[src/rtl/mesi_pkg.sv]
// rtl/mesi_pkg.sv - shared types for the MESI bus side: message codes, line states, bus FSM states
package mesi_pkg;

  typedef enum logic [1:0] {
    MSG_NONE       = 2'b00,
    MSG_READ_MISS  = 2'b01,
    MSG_WRITE_MISS = 2'b10,
    MSG_INVALIDATE = 2'b11
  } msg_e;

  typedef enum logic [1:0] {
    MESI_I = 2'b00,
    MESI_S = 2'b01,
    MESI_E = 2'b10,
    MESI_M = 2'b11
  } mesi_state_e;

  typedef enum logic [2:0] {
    BUS_IDLE  = 3'd0,
    BUS_BCAST = 3'd1,
    BUS_SNOOP = 3'd2,
    BUS_WB    = 3'd3,
    BUS_MEM   = 3'd4,
    BUS_DONE  = 3'd5
  } bus_state_e;

endpackage

[src/rtl/decodificadorComportamental.sv]
// rtl/decodificadorComportamental.sv - active-low 7-seg decoder, code 4'hF blanks (only with MESI_HEX_DEBUG_EN)
`ifdef MESI_HEX_DEBUG_EN
module decodificadorComportamental (
  input  logic [3:0] c,
  output logic [0:6] h
);

  always_comb begin
    case (c)
      4'd0:    h = 7'b0000001;
      4'd1:    h = 7'b1001111;
      4'd2:    h = 7'b0010010;
      4'd3:    h = 7'b0000110;
      4'd4:    h = 7'b1001100;
      4'd5:    h = 7'b0100100;
      default: h = 7'b1111111;
    endcase
  end

endmodule
`endif

[src/rtl/mesi_rr_arbiter.sv]
// rtl/mesi_rr_arbiter.sv - combinational round-robin pick: first eligible index after the pointer
module mesi_rr_arbiter #(
  parameter int N  = 3,
  parameter int IW = 2
) (
  input  logic [N-1:0]  elig,
  input  logic [IW-1:0] ptr,
  output logic [N-1:0]  gnt,
  output logic [IW-1:0] idx,
  output logic          valid
);

  logic [IW-1:0] j;

  always_comb begin
    gnt   = '0;
    idx   = '0;
    valid = 1'b0;
    j     = '0;
    // Scan ptr+1 .. ptr+N so the previous winner gets lowest priority.
    for (int off = 1; off <= N; off++) begin
      j = IW'((int'(ptr) + off) % N);
      if (!valid && elig[j]) begin
        valid  = 1'b1;
        gnt[j] = 1'b1;
        idx    = j;
      end
    end
  end

endmodule

[src/rtl/mesi_barramento.sv]
// rtl/mesi_barramento.sv - MESI shared bus: round-robin grant, broadcast, snoop collect, memory/write-back; MESI_HEX_DEBUG_EN adds HEX0/HEX1
module mesi_barramento
  import mesi_pkg::*;
#(
  parameter int N_CACHES = 3,
  parameter int ADDR_W   = 4,
  parameter int MEM_LAT  = 2
) (
  input  logic                       clock,
  input  logic                       reset,
  input  logic [N_CACHES-1:0]        req,
  input  logic [2*N_CACHES-1:0]      req_msg,
  input  logic [ADDR_W*N_CACHES-1:0] req_addr,
  output logic [N_CACHES-1:0]        gnt,
  output logic                       bcast_valid,
  output logic [1:0]                 bcast_msg,
  output logic [ADDR_W-1:0]          bcast_addr,
  output logic [N_CACHES-1:0]        bcast_src,
  input  logic [N_CACHES-1:0]        snp_shared,
  input  logic [N_CACHES-1:0]        snp_wb,
  output logic                       mem_rd,
  output logic                       mem_abort,
  output logic                       shared_out,
  output logic [N_CACHES-1:0]        done,
  output logic                       busy
`ifdef MESI_HEX_DEBUG_EN
  ,
  output logic [0:6]                 HEX0,
  output logic [0:6]                 HEX1
`endif
);

  localparam int IW = (N_CACHES > 1) ? $clog2(N_CACHES) : 1;
  localparam int CW = $clog2(MEM_LAT + 1);

  bus_state_e          state_q, state_d;
  logic [IW-1:0]       rr_q, rr_d;
  logic [N_CACHES-1:0] gnt_q, gnt_d;
  msg_e                msg_q, msg_d;
  logic [ADDR_W-1:0]   addr_q, addr_d;
  logic                flag_q, flag_d;
  logic [CW-1:0]       cnt_q, cnt_d;

  logic [N_CACHES-1:0] elig, arb_gnt;
  logic [IW-1:0]       arb_idx;
  logic                arb_valid;
  logic [1:0]          win_msg;
  logic [ADDR_W-1:0]   win_addr;
  logic                snp_sh_any, snp_wb_any;

  always_comb begin
    elig     = '0;
    win_msg  = '0;
    win_addr = '0;
    for (int i = 0; i < N_CACHES; i++) begin
      elig[i] = req[i] && (req_msg[2*i +: 2] != MSG_NONE);
      if (arb_gnt[i]) begin
        win_msg  = req_msg[2*i +: 2];
        win_addr = req_addr[ADDR_W*i +: ADDR_W];
      end
    end
  end

  mesi_rr_arbiter #(.N(N_CACHES), .IW(IW)) u_arb (
    .elig  (elig),
    .ptr   (rr_q),
    .gnt   (arb_gnt),
    .idx   (arb_idx),
    .valid (arb_valid)
  );

  // The owner's own snoop bits never count toward sharing or write-back.
  assign snp_sh_any = |(snp_shared & ~gnt_q);
  assign snp_wb_any = |(snp_wb & ~gnt_q);

  always_ff @(posedge clock) begin
    if (reset) begin
      state_q <= BUS_IDLE;
      rr_q    <= IW'(N_CACHES - 1);
      gnt_q   <= '0;
      msg_q   <= MSG_NONE;
      addr_q  <= '0;
      flag_q  <= 1'b0;
      cnt_q   <= '0;
    end else begin
      state_q <= state_d;
      rr_q    <= rr_d;
      gnt_q   <= gnt_d;
      msg_q   <= msg_d;
      addr_q  <= addr_d;
      flag_q  <= flag_d;
      cnt_q   <= cnt_d;
    end
  end

  always_comb begin
    state_d = state_q;
    rr_d    = rr_q;
    gnt_d   = gnt_q;
    msg_d   = msg_q;
    addr_d  = addr_q;
    flag_d  = flag_q;
    cnt_d   = cnt_q;
    case (state_q)
      BUS_IDLE: begin
        if (arb_valid) begin
          gnt_d   = arb_gnt;
          msg_d   = msg_e'(win_msg);
          addr_d  = win_addr;
          rr_d    = arb_idx;
          state_d = BUS_BCAST;
        end
      end
      BUS_BCAST: state_d = BUS_SNOOP;
      BUS_SNOOP: begin
        flag_d = (msg_q != MSG_INVALIDATE) && (snp_sh_any || snp_wb_any);
        cnt_d  = '0;
        if (msg_q == MSG_INVALIDATE) state_d = BUS_DONE;
        else if (snp_wb_any)         state_d = BUS_WB;
        else                         state_d = BUS_MEM;
      end
      BUS_WB: state_d = BUS_DONE;
      BUS_MEM: begin
        cnt_d = cnt_q + 1'b1;
        if (cnt_q == CW'(MEM_LAT - 1)) state_d = BUS_DONE;
      end
      BUS_DONE: begin
        gnt_d   = '0;
        state_d = BUS_IDLE;
      end
      default: state_d = BUS_IDLE;
    endcase
  end

  always_comb begin
    busy        = (state_q != BUS_IDLE);
    gnt         = gnt_q;
    bcast_valid = (state_q == BUS_BCAST);
    bcast_msg   = busy ? msg_q : 2'b00;
    bcast_addr  = busy ? addr_q : '0;
    bcast_src   = gnt_q;
    mem_rd      = (state_q == BUS_MEM);
    mem_abort   = (state_q == BUS_WB);
    shared_out  = (state_q == BUS_DONE) && flag_q;
    done        = (state_q == BUS_DONE) ? gnt_q : '0;
  end

`ifdef MESI_HEX_DEBUG_EN
  decodificadorComportamental u_hex0 (
    .c ({1'b0, state_q}),
    .h (HEX0)
  );
  decodificadorComportamental u_hex1 (
    .c (busy ? {2'b00, msg_q} : 4'hF),
    .h (HEX1)
  );
`endif

endmodule

[config.mk]
export PLATFORM = ihp-sg13g2
export DESIGN_NAME = mesi_barramento
export DESIGN_NICKNAME = d
export VERILOG_FILES = /design/src/rtl/mesi_pkg.sv /design/src/rtl/decodificadorComportamental.sv /design/src/rtl/mesi_rr_arbiter.sv /design/src/rtl/mesi_barramento.sv
export SDC_FILE = /design/constraint.sdc
export NUM_CORES = 1
export LEC_CHECK = 0
export ABC_AREA = 0
export BUFFER_PORTS_ARGS = -buffer_cell sg13g2_buf_2
export CORE_AREA = 25 25 88 91
export DETAILED_ROUTE_END_ITERATION = 7
export DIE_AREA = 0 0 113 116
export PLACE_DENSITY = 0.85
export SLEW_MARGIN = 40
export SYNTH_ARGS = -nofsm -noshare
export SYNTH_HDL_FRONTEND = slang
export SYNTH_SLANG_ARGS = --single-unit
[constraint.sdc]
create_clock -name clock -period 3.6 [get_ports clock]
set_clock_uncertainty 0.15 [all_clocks]
set_input_delay 0.36 -clock clock [delete_from_list [all_inputs] [get_ports clock]]
set_output_delay 0.36 -clock clock [all_outputs]
set_load 0.01 [all_outputs]
==> results of run 1 <==
-- cell families (layout without fill, tap and decap cells) --
kind of cell / after synthesis / in the layout
mux: 1 / 1
buf+inv: 20 / 73
compound gates: 42 / 42
other cells: 1 / 17
flops: 17 / 17
simple gates: 70 / 70
-- layout make-up --
type                            count  area (µm²)
Fill cell                         222        1386
Multi-Input combinational cell    113        1065
Sequential cell                    17       832.8
Timing Repair Buffer               55       486.3
Tie cell                           17       123.4
Inverter                           10       54.43
Clock buffer                        5       45.36
Clock inverter                      3       16.33
-- power by group through the flow --
stage / clock network, µW / logic, µW / registers [µW]
floorplan: 0 / 154 / 329
global placement: 0 / 203 / 331
detailed placement: 0 / 211 / 332
CTS: 79.4 / 212 / 328
global route: 89.3 / 237 / 331
finish: 78.0 / 212 / 328
-- sequential cells by signal (all words and copies together), names as in the netlist --
name       count
addr_q         4
bcast_src      3
cnt_q          2
flag_q         1
msg_q          2
rr_q           2
state_q        3
-- final timing paths --
check | from | endpoint | slack (ns) | cells after the start
worst max-delay path | state_q[2] | busy | 1.94 | 4
worst max register to register | state_q[2] | msg_q[1] | 1.99 | 5
worst min-delay path | reset | addr_q[2] | 0.16 | 2
worst min register to register | addr_q[3] | addr_q[3] | 0.16 | 2
-- layer usage --
metal / vias to the layer above / global-route usage / share of wire
Metal1: 647 / - / -
Metal3: 58 / 0.08063 / 0.38
Metal4: 2 / 0 / 0.042
Metal5: - / 0 / 0.00097
Metal2: 539 / 0.1530 / 0.58
-- through the flow --
stage / worst slack, ns / area [µm²] / util / std cells
final: 1.936 / 2624 / 0.6543 / 220
after global routing: 1.821 / 2624 / 0.6543 / 220
after CTS: 1.918 / 2624 / 0.6543 / 220
after detailed placement: 1.846 / 2562 / 0.6389 / 212
after global placement: 1.936 / 2562 / 0.6389 / 212
after floorplan: 2.263 / 2183 / - / 167
-- synth_stat cells (3+ instances only) --
library cell	number
dfrbpq_1	17
nor2_1	15
nor2b_1	15
o21ai_1	14
a21oi_1	11
and2_1	10
inv_1	10
nand2b_1	10
a22oi_1	9
a221oi_1	7
nand2_1	7
buf_1	5
nor3_1	4
nand3_1	3
==> flow_metrics.py, run 1 <==
metrics = {
    "placed_design": {
        "dp_hpwl_mm": 4.225,
        "gp_congestion": 0.5704,
        "io_buffers": 48,
    },
    "drt": {
        "vias": 1246,
        "wirelength_mm": 5.157,
        "vias_per_cell": 5.664,
        "drcViolationCount": 0,
        "ant_nets": 0,
        "route.metal3.wl_mm": 1.966,
        "wirelength_metal2_mm": 2.966,
        "dr.pass1.iters": 4,
        "wl_metal4_um": 219,
        "wl_per_cell_um": 23.44,
        "drt_iter0_markers": 139,
    },
    "timing": {
        "worstMarginPinSlew_ns": 0.4604,
        "fmax_mhz": 600.9,
        "min_period_over_period": 0.4623,
        "finalMaxSlewViolations": 0,
        "setup_viol": 0,
        "hold_slack_ns": 0.1584,
        "drv_fanout": 0,
        "hold_viol": 0,
        "rsz0062_at_grt": "false",
        "finalSetupTns_ns": 0,
        "layout_min_cycle_time_ns": 1.664,
        "maxSlewHeadroom": 0.8164,
    },
    "floorplan": {
        "die_y_um": 116,
        "ios": 49,
        "core_mm2": 0.004010,
        "start_util": 0.5154,
        "die_w_um": 113,
        "rows": 17,
        "tapCellCount": 0,
        "design.die.area_mm2": 0.01311,
    },
    "pwr": {
        "pwr-share-seq": 0.530,
        "switching_power_uw": 188.9,
        "pwr-share-clk": 0.126,
        "power.static_leakage_uw": 0.09902,
        "internal_power_uw": 428.9,
        "total_power_uw": 617.9,
        "peakVddDrop_v": 0.001251,
        "sw_frac_of_total": 0.3057,
        "p_comb_frac": 0.343,
        "p_per_area_mw_per_mm2": 235.5,
    },
    "worst_setup_path": {
        "crit_required_ns": 3.09,
        "slowest_stage": "nor3_1",
        "path_buf_inv": 3,
        "cp_slowest_stage_delay_ns": 0.34,
        "path_cells": "nor3_1 > buf_1 > inv_1 > buf_2",
        "startpoint_type": "register",
        "critPathTopFamily": "buffers and inverters",
        "cp.arrival_ns": 1.15,
        "end_kind": "output pin",
        "path_max_fanout": 6,
        "criticalPathCategory": "register to output pin",
    },
    "synthesis": {
        "ys_ff_latch": 17,
        "yosys.area.top_type": "dfrbpq_1",
        "synth_area_mm2": 0.002067,
        "synth.yosys.warnings": 1,
        "synth_xor_area_frac": 0,
        "seq_area_frac_synth": 0.4031,
        "netlist_instances": 151,
        "synth_top_area_frac": 0.4031,
        "avgSynthCellArea_um2": 13.69,
        "synth_ff_type": "dfrbpq_1",
        "synth_compound_area_frac": 0.2123,
        "synth_comb_area_leader": "simple AND/OR/NAND/NOR gates",
        "muxShareOfSynthArea": 0.008781,
        "synth_cell_types": 25,
        "synthTopCellsByArea": "dfrbpq_1, nor2b_1, o21ai_1, nor2_1, a221oi_1",
        "yosys.area_share.simple": 0.2942,
    },
    "outcome": {
        "outcome": "complete, no violations",
    },
    "global_route": {
        "grt_pass1_vias": 1214,
        "grt_max_degree": 9,
        "antenna_found_initial": 0,
        "grt_overflow_total": 0,
        "grt_pass1_wl_mm": 7.912,
        "grtUsageTotal": 0.05659,
    },
    "cells_and_area": {
        "layout_common_cells": "buf_2, dfrbpq_1, tiehi",
        "drive_gt1_frac": 0.2455,
        "final_common_cell": "buf_2",
        "area_growth_pct": 26.95,
        "diodes": 0,
        "fin_nets": 248,
    },
    "clock_network": {
        "clockBufferDepth": 2,
        "clk_pin_slew_ns": 0.06,
        "clk_latency_ns": 0.20,
        "cts_buffers": 5,
        "post_cts_resized": 0,
        "hold_buffers": 0,
        "tritoncts": "done",
        "cts.sinks": 17,
        "cts_setup_buffers": 0,
        "htreeDepth": 2,
        "cts_root_buffer": "buf_2",
    },
    "min_path": {
        "hold_class": "input pin to register",
    },
    "job": {
        "maxCapViolations": 0,
    },
}
Power figures use the tool's default switching activity.
==> run 2: changes to the inputs <==
- CORE_AREA: 25 25 88 91 -> not set
- CORE_MARGIN: not set -> 25
- CORE_UTILIZATION: not set -> 45
- DIE_AREA: 0 0 113 116 -> not set
- PLACE_DENSITY: 0.85 -> 0.77
- clock period: 3.6 -> 1.53 ns (I/O delays scaled with it)
==> flow_metrics.py, run 2 (synthesis gave the netlist of run 1 again) <==
metrics = {
    "outcome": {
        "outcome": "complete, no violations",
    },
    "placed_design": {
        "gp_congestion": 0.5859,
        "dp_hpwl_mm": 4.511,
        "io_buffers": 48,
    },
    "floorplan": {
        "tapCellCount": 0,
        "core_mm2": 0.004318,
        "die_y_um": 117.8,
        "die_w_um": 117.8,
        "ios": 49,
        "rows": 17,
        "design.die.area_mm2": 0.01387,
        "start_util": 0.4786,
    },
    "min_path": {
        "hold_class": "input pin to register",
    },
    "worst_setup_path": {
        "cp.arrival_ns": 1.25,
        "crit_required_ns": 1.42,
        "path_cells": "nor2b_1 > o21ai_1 > a21oi_1 > a22oi_1 > a221oi_1",
        "path_buf_inv": 0,
        "slowest_stage": "a21oi_1",
        "path_max_fanout": 5,
        "end_kind": "register",
        "startpoint_type": "register",
        "regToRegSetupSlack_ns": 0.17,
        "critPathTopFamily": "compound AO/OA/AOI/OAI gates",
        "r2r_end": "addr_q[2]",
        "cp-endpoint": "addr_q[2]",
        "crit_cells": 5,
        "reg2reg_from": "rr_q[0]",
        "startpoint": "rr_q[0]",
        "worstRegToRegCells": 5,
        "criticalPathCategory": "register to register",
        "cp_slowest_stage_delay_ns": 0.24,
    },
    "global_route": {
        "grt_pass1_wl_mm": 8.107,
        "grt_max_degree": 9,
        "grtUsageTotal": 0.05408,
        "grt_pass1_vias": 1230,
        "antenna_found_initial": 0,
        "grt_overflow_total": 0,
    },
    "pwr": {
        "pwr-share-seq": 0.528,
        "sw_frac_of_total": 0.3036,
        "p_per_area_mw_per_mm2": 546.7,
        "internal_power_uw": 1022,
        "p_comb_frac": 0.350,
        "pwr-share-clk": 0.121,
        "power.static_leakage_uw": 0.1143,
        "peakVddDrop_v": 0.003108,
        "switching_power_uw": 445.4,
    },
    "cells_and_area": {
        "final_common_cell": "buf_2",
        "layout_common_cells": "buf_2, dfrbpq_1, tiehi",
        "largest_register_ffs": 4,
        "fin_nets": 254,
        "drive_gt1_frac": 0.2434,
        "diodes": 0,
        "area_growth_pct": 29.85,
        "max_flop_register": "addr_q",
        "final_core_util": 0.6214,
    },
    "clock_network": {
        "tritoncts": "done",
        "cts.sinks": 17,
        "cts_root_buffer": "buf_2",
        "cts_buffers": 5,
        "clk_latency_ns": 0.19,
        "clockBufferDepth": 2,
        "cts_setup_buffers": 0,
        "htreeDepth": 2,
        "clk_pin_slew_ns": 0.06,
    },
    "timing": {
        "min_period_over_period": 0.8861,
        "rsz0062_at_grt": "false",
        "worstMarginPinSlew_ns": 0.2560,
        "hold_viol": 0,
        "layout_min_cycle_time_ns": 1.356,
        "finalSetupTns_ns": 0,
        "hold_slack_ns": 0.03352,
        "maxSlewHeadroom": 0.8979,
        "finalMaxSlewViolations": 0,
        "drv_fanout": 0,
        "fmax_mhz": 737.6,
        "setup_viol": 0,
    },
    "drt": {
        "ant_nets": 0,
        "wirelength_mm": 5.213,
        "wl_per_cell_um": 23.07,
        "dr.pass1.iters": 4,
        "drt_iter0_markers": 123,
        "vias": 1254,
        "vias_per_cell": 5.549,
        "drcViolationCount": 0,
    },
    "job": {
        "maxCapViolations": 0,
    },
}
run 2: metrics by stage:
step	setup WS (ns)	std cells	total power (µW)	instance area, µm²
3_3_place_gp	0.2302	217	1273	2598
3_5_place_dp	0.1583	217	1291	2598
2_1_floorplan	0.3951	167	1135	2183
5_1_grt	0.03800	226	1567	2684
6_report	0.1743	226	1467	2684
4_1_cts	0.1297	226	1469	2676
run 2: layout make-up:
cell class / instances / area, µm²
inverters: 10 / 54.43
clock buffers: 5 / 45.36
multi-input cells: 113 / 1072
flip-flops and latches: 17 / 832.8
fillers: 245 / 1635
clock inverters: 3 / 16.33
repair buffers: 61 / 538.9
tie cells: 17 / 123.4
run 2: power groups by stage:
stage / sequential [µW] / clock, µW / combinational (µW)
floorplan: 773 / 0 / 362
global placement: 778 / 0 / 494
detailed placement: 782 / 0 / 508
CTS: 772 / 184 / 513
global route: 781 / 208 / 579
finish: 775 / 178 / 514
run 2: worst min path at each step:
stage | from | endpoint | slack [ns] | depth (start not counted)
6_report | req_addr[9] | addr_q[1] | 0.03 | 3
5_1_grt | req_addr[9] | addr_q[1] | 0.03 | 3
4_1_cts | req_addr[9] | addr_q[1] | 0.03 | 3
3_5_place_dp | addr_q[0] | addr_q[0] | 0.15 | 2
3_3_place_gp | flag_q | flag_q | 0.14 | 2
2_1_floorplan | reset | addr_q[0] | 0.06 | 1
run 2: what timing repair did:
item / CTS / global route
endpoints found under the setup margin: 0 / 1
hold buffers: 1 / 0
endpoints found under the hold margin: 2 / 0
resized for setup: 0 / 1
run 2: layer usage:
layer,wire (µm),GRT usage
Metal2,2933,0.1507
Metal3,2056,0.07479
Metal4,223,0
Metal5,0,0
run 2: worst reg2reg max path, delay by kind of cell, from the launching register on:
kind	cells	stage delay [ns]
flops	1	0.22
simple gates	1	0.17
compound gates	4	0.65
==> run 3: changes to the inputs <==
- RECOVER_POWER: not set -> 50
==> flow_metrics.py, run 3 (synthesis gave the netlist of run 1 again) <==
metrics = {
    "global_route": {
        "antenna_found_initial": 0,
        "grt_overflow_total": 0,
        "grtUsageTotal": 0.05408,
        "grt_max_degree": 9,
        "grt_pass1_wl_mm": 8.107,
        "grt_pass1_vias": 1230,
    },
    "worst_setup_path": {
        "r2r_end": "addr_q[2]",
        "cp.arrival_ns": 1.25,
        "path_buf_inv": 0,
        "path_max_fanout": 5,
        "critPathTopFamily": "compound AO/OA/AOI/OAI gates",
        "worstRegToRegCells": 5,
        "path_cells": "nor2b_1 > o21ai_1 > a21oi_1 > a22oi_1 > a221oi_1",
        "startpoint_type": "register",
        "criticalPathCategory": "register to register",
        "reg2reg_from": "rr_q[0]",
        "crit_required_ns": 1.42,
        "regToRegSetupSlack_ns": 0.17,
        "cp_slowest_stage_delay_ns": 0.24,
        "end_kind": "register",
        "slowest_stage": "a21oi_1",
    },
    "cells_and_area": {
        "multi_input_area_mm2": 0.001072,
        "final_common_cell": "buf_2",
        "layout_common_cells": "buf_2, buf_1, dfrbpq_1, tiehi",
        "largest_register_ffs": 4,
        "fin_nets": 254,
        "drive_gt1_frac": 0.2168,
        "seqCellArea_um2": 832.8,
        "area_growth_pct": 29.32,
        "diodes": 0,
        "max_flop_register": "addr_q",
        "fill_cells": 249,
        "final_core_util": 0.6189,
    },
    "min_path": {
        "hold_start": "req_addr[9]",
        "worstHoldPathCells": 3,
        "hold_class": "input pin to register",
        "min_to": "addr_q[1]",
    },
    "timing": {
        "rsz0062_at_grt": "false",
        "fmax_mhz": 734.5,
        "drv_fanout": 0,
        "layout_min_cycle_time_ns": 1.361,
        "maxSlewHeadroom": 0.9015,
        "setup_viol": 0,
        "worstMarginPinSlew_ns": 0.2470,
        "min_period_over_period": 0.8898,
        "finalSetupTns_ns": 0,
        "finalMaxSlewViolations": 0,
        "hold_viol": 0,
    },
    "pwr": {
        "sw_frac_of_total": 0.3039,
        "p_per_area_mw_per_mm2": 546.8,
        "pwr-share-clk": 0.122,
        "peakVddDrop_v": 0.003102,
        "pwr-share-seq": 0.530,
        "power.static_leakage_uw": 0.1138,
        "switching_power_uw": 444.1,
        "p_comb_frac": 0.348,
        "internal_power_uw": 1017,
    },
    "drt": {
        "vias_per_cell": 5.531,
        "wl_per_cell_um": 23.08,
        "drt_iter0_markers": 129,
        "wirelength_metal2_mm": 2.929,
        "ant_nets": 0,
        "route.metal3.wl_mm": 2.045,
        "dr.pass1.iters": 4,
        "drcViolationCount": 0,
        "wl_metal4_um": 241,
        "vias": 1250,
        "wirelength_mm": 5.216,
    },
    "floorplan": {
        "start_util": 0.4786,
        "design.die.area_mm2": 0.01387,
        "core_mm2": 0.004318,
        "rows": 17,
        "die_w_um": 117.8,
        "ios": 49,
        "tapCellCount": 0,
        "die_y_um": 117.8,
    },
    "clock_network": {
        "clockBufferDepth": 2,
        "htreeDepth": 2,
        "cts_root_buffer": "buf_2",
        "cts_setup_buffers": 0,
        "clk_latency_ns": 0.19,
        "clk_pin_slew_ns": 0.06,
        "cts_buffers": 5,
        "cts.sinks": 17,
        "tritoncts": "done",
    },
    "placed_design": {
        "io_buffers": 48,
        "gp_congestion": 0.5859,
        "dp_hpwl_mm": 4.511,
    },
    "job": {
        "maxCapViolations": 0,
    },
    "outcome": {
        "outcome": "complete, no violations",
    },
}
==> run 3: area by class of cell <==
type / count / area share
tie: 17 / 0.04616
timing repair buffer: 61 / 0.1976
clock inverter: 3 / 0.006110
sequential: 17 / 0.3116
clock buffer: 5 / 0.01697
inverter: 10 / 0.02037
multi-input combinational: 113 / 0.4012
==> run 3: worst max path at each step <==
| stage | start | to | slack, ns | cells after the start |
|---|---|---|---|---|
| after floorplan | state_q[0] | addr_q[0] | 0.40 | 6 |
| after global placement | req_msg[2] | addr_q[3] | 0.23 | 6 |
| after detailed placement | req_msg[0] | addr_q[2] | 0.16 | 7 |
| after CTS | state_q[2] | busy | 0.13 | 4 |
| after global routing | rr_q[0] | addr_q[2] | 0.04 | 5 |
| final | rr_q[0] | addr_q[2] | 0.17 | 5 |
==> run 3: power by group through the flow <==
stage,registers (µW),clock network [µW],logic [µW]
2_1_floorplan,773,0,362
3_3_place_gp,778,0,494
3_5_place_dp,782,0,508
4_1_cts,772,184,513
5_1_grt,781,208,574
6_report,775,178,509
==> run 3: worst min-delay path, cell delays in order <==
cell      delay (ns)
buf_2           0.06
a22oi_1         0.06
a221oi_1        0.07
==> run 3: layer usage <==
layer / vias up / share of wire / track usage
Metal1: 663 / - / -
Metal2: 539 / 0.56 / 0.1507
Metal3: 48 / 0.39 / 0.07479
Metal4: 0 / 0.046 / 0
Metal5: - / 0 / 0
==> run 3: timing repair <==
| action | in CTS | in global routing |
|---|---|---|
| setup endpoints to repair | 0 | 1 |
| resized for setup | 0 | 1 |
| hold endpoints to repair | 2 | 0 |
| hold buffers | 1 | 0 |
==> run 3: metrics by stage <==
step | hold slack [ns] | total power, µW | worst slack [ns] | area (µm²) | std cells
floorplan | 0.05875 | 1135 | 0.3951 | 2183 | 167
global placement | 0.1436 | 1273 | 0.2302 | 2598 | 217
detailed placement | 0.1534 | 1291 | 0.1583 | 2598 | 217
CTS | 0.02620 | 1469 | 0.1297 | 2676 | 226
global route | 0.03316 | 1563 | 0.03800 | 2673 | 226
finish | 0.03316 | 1461 | 0.1686 | 2673 | 226
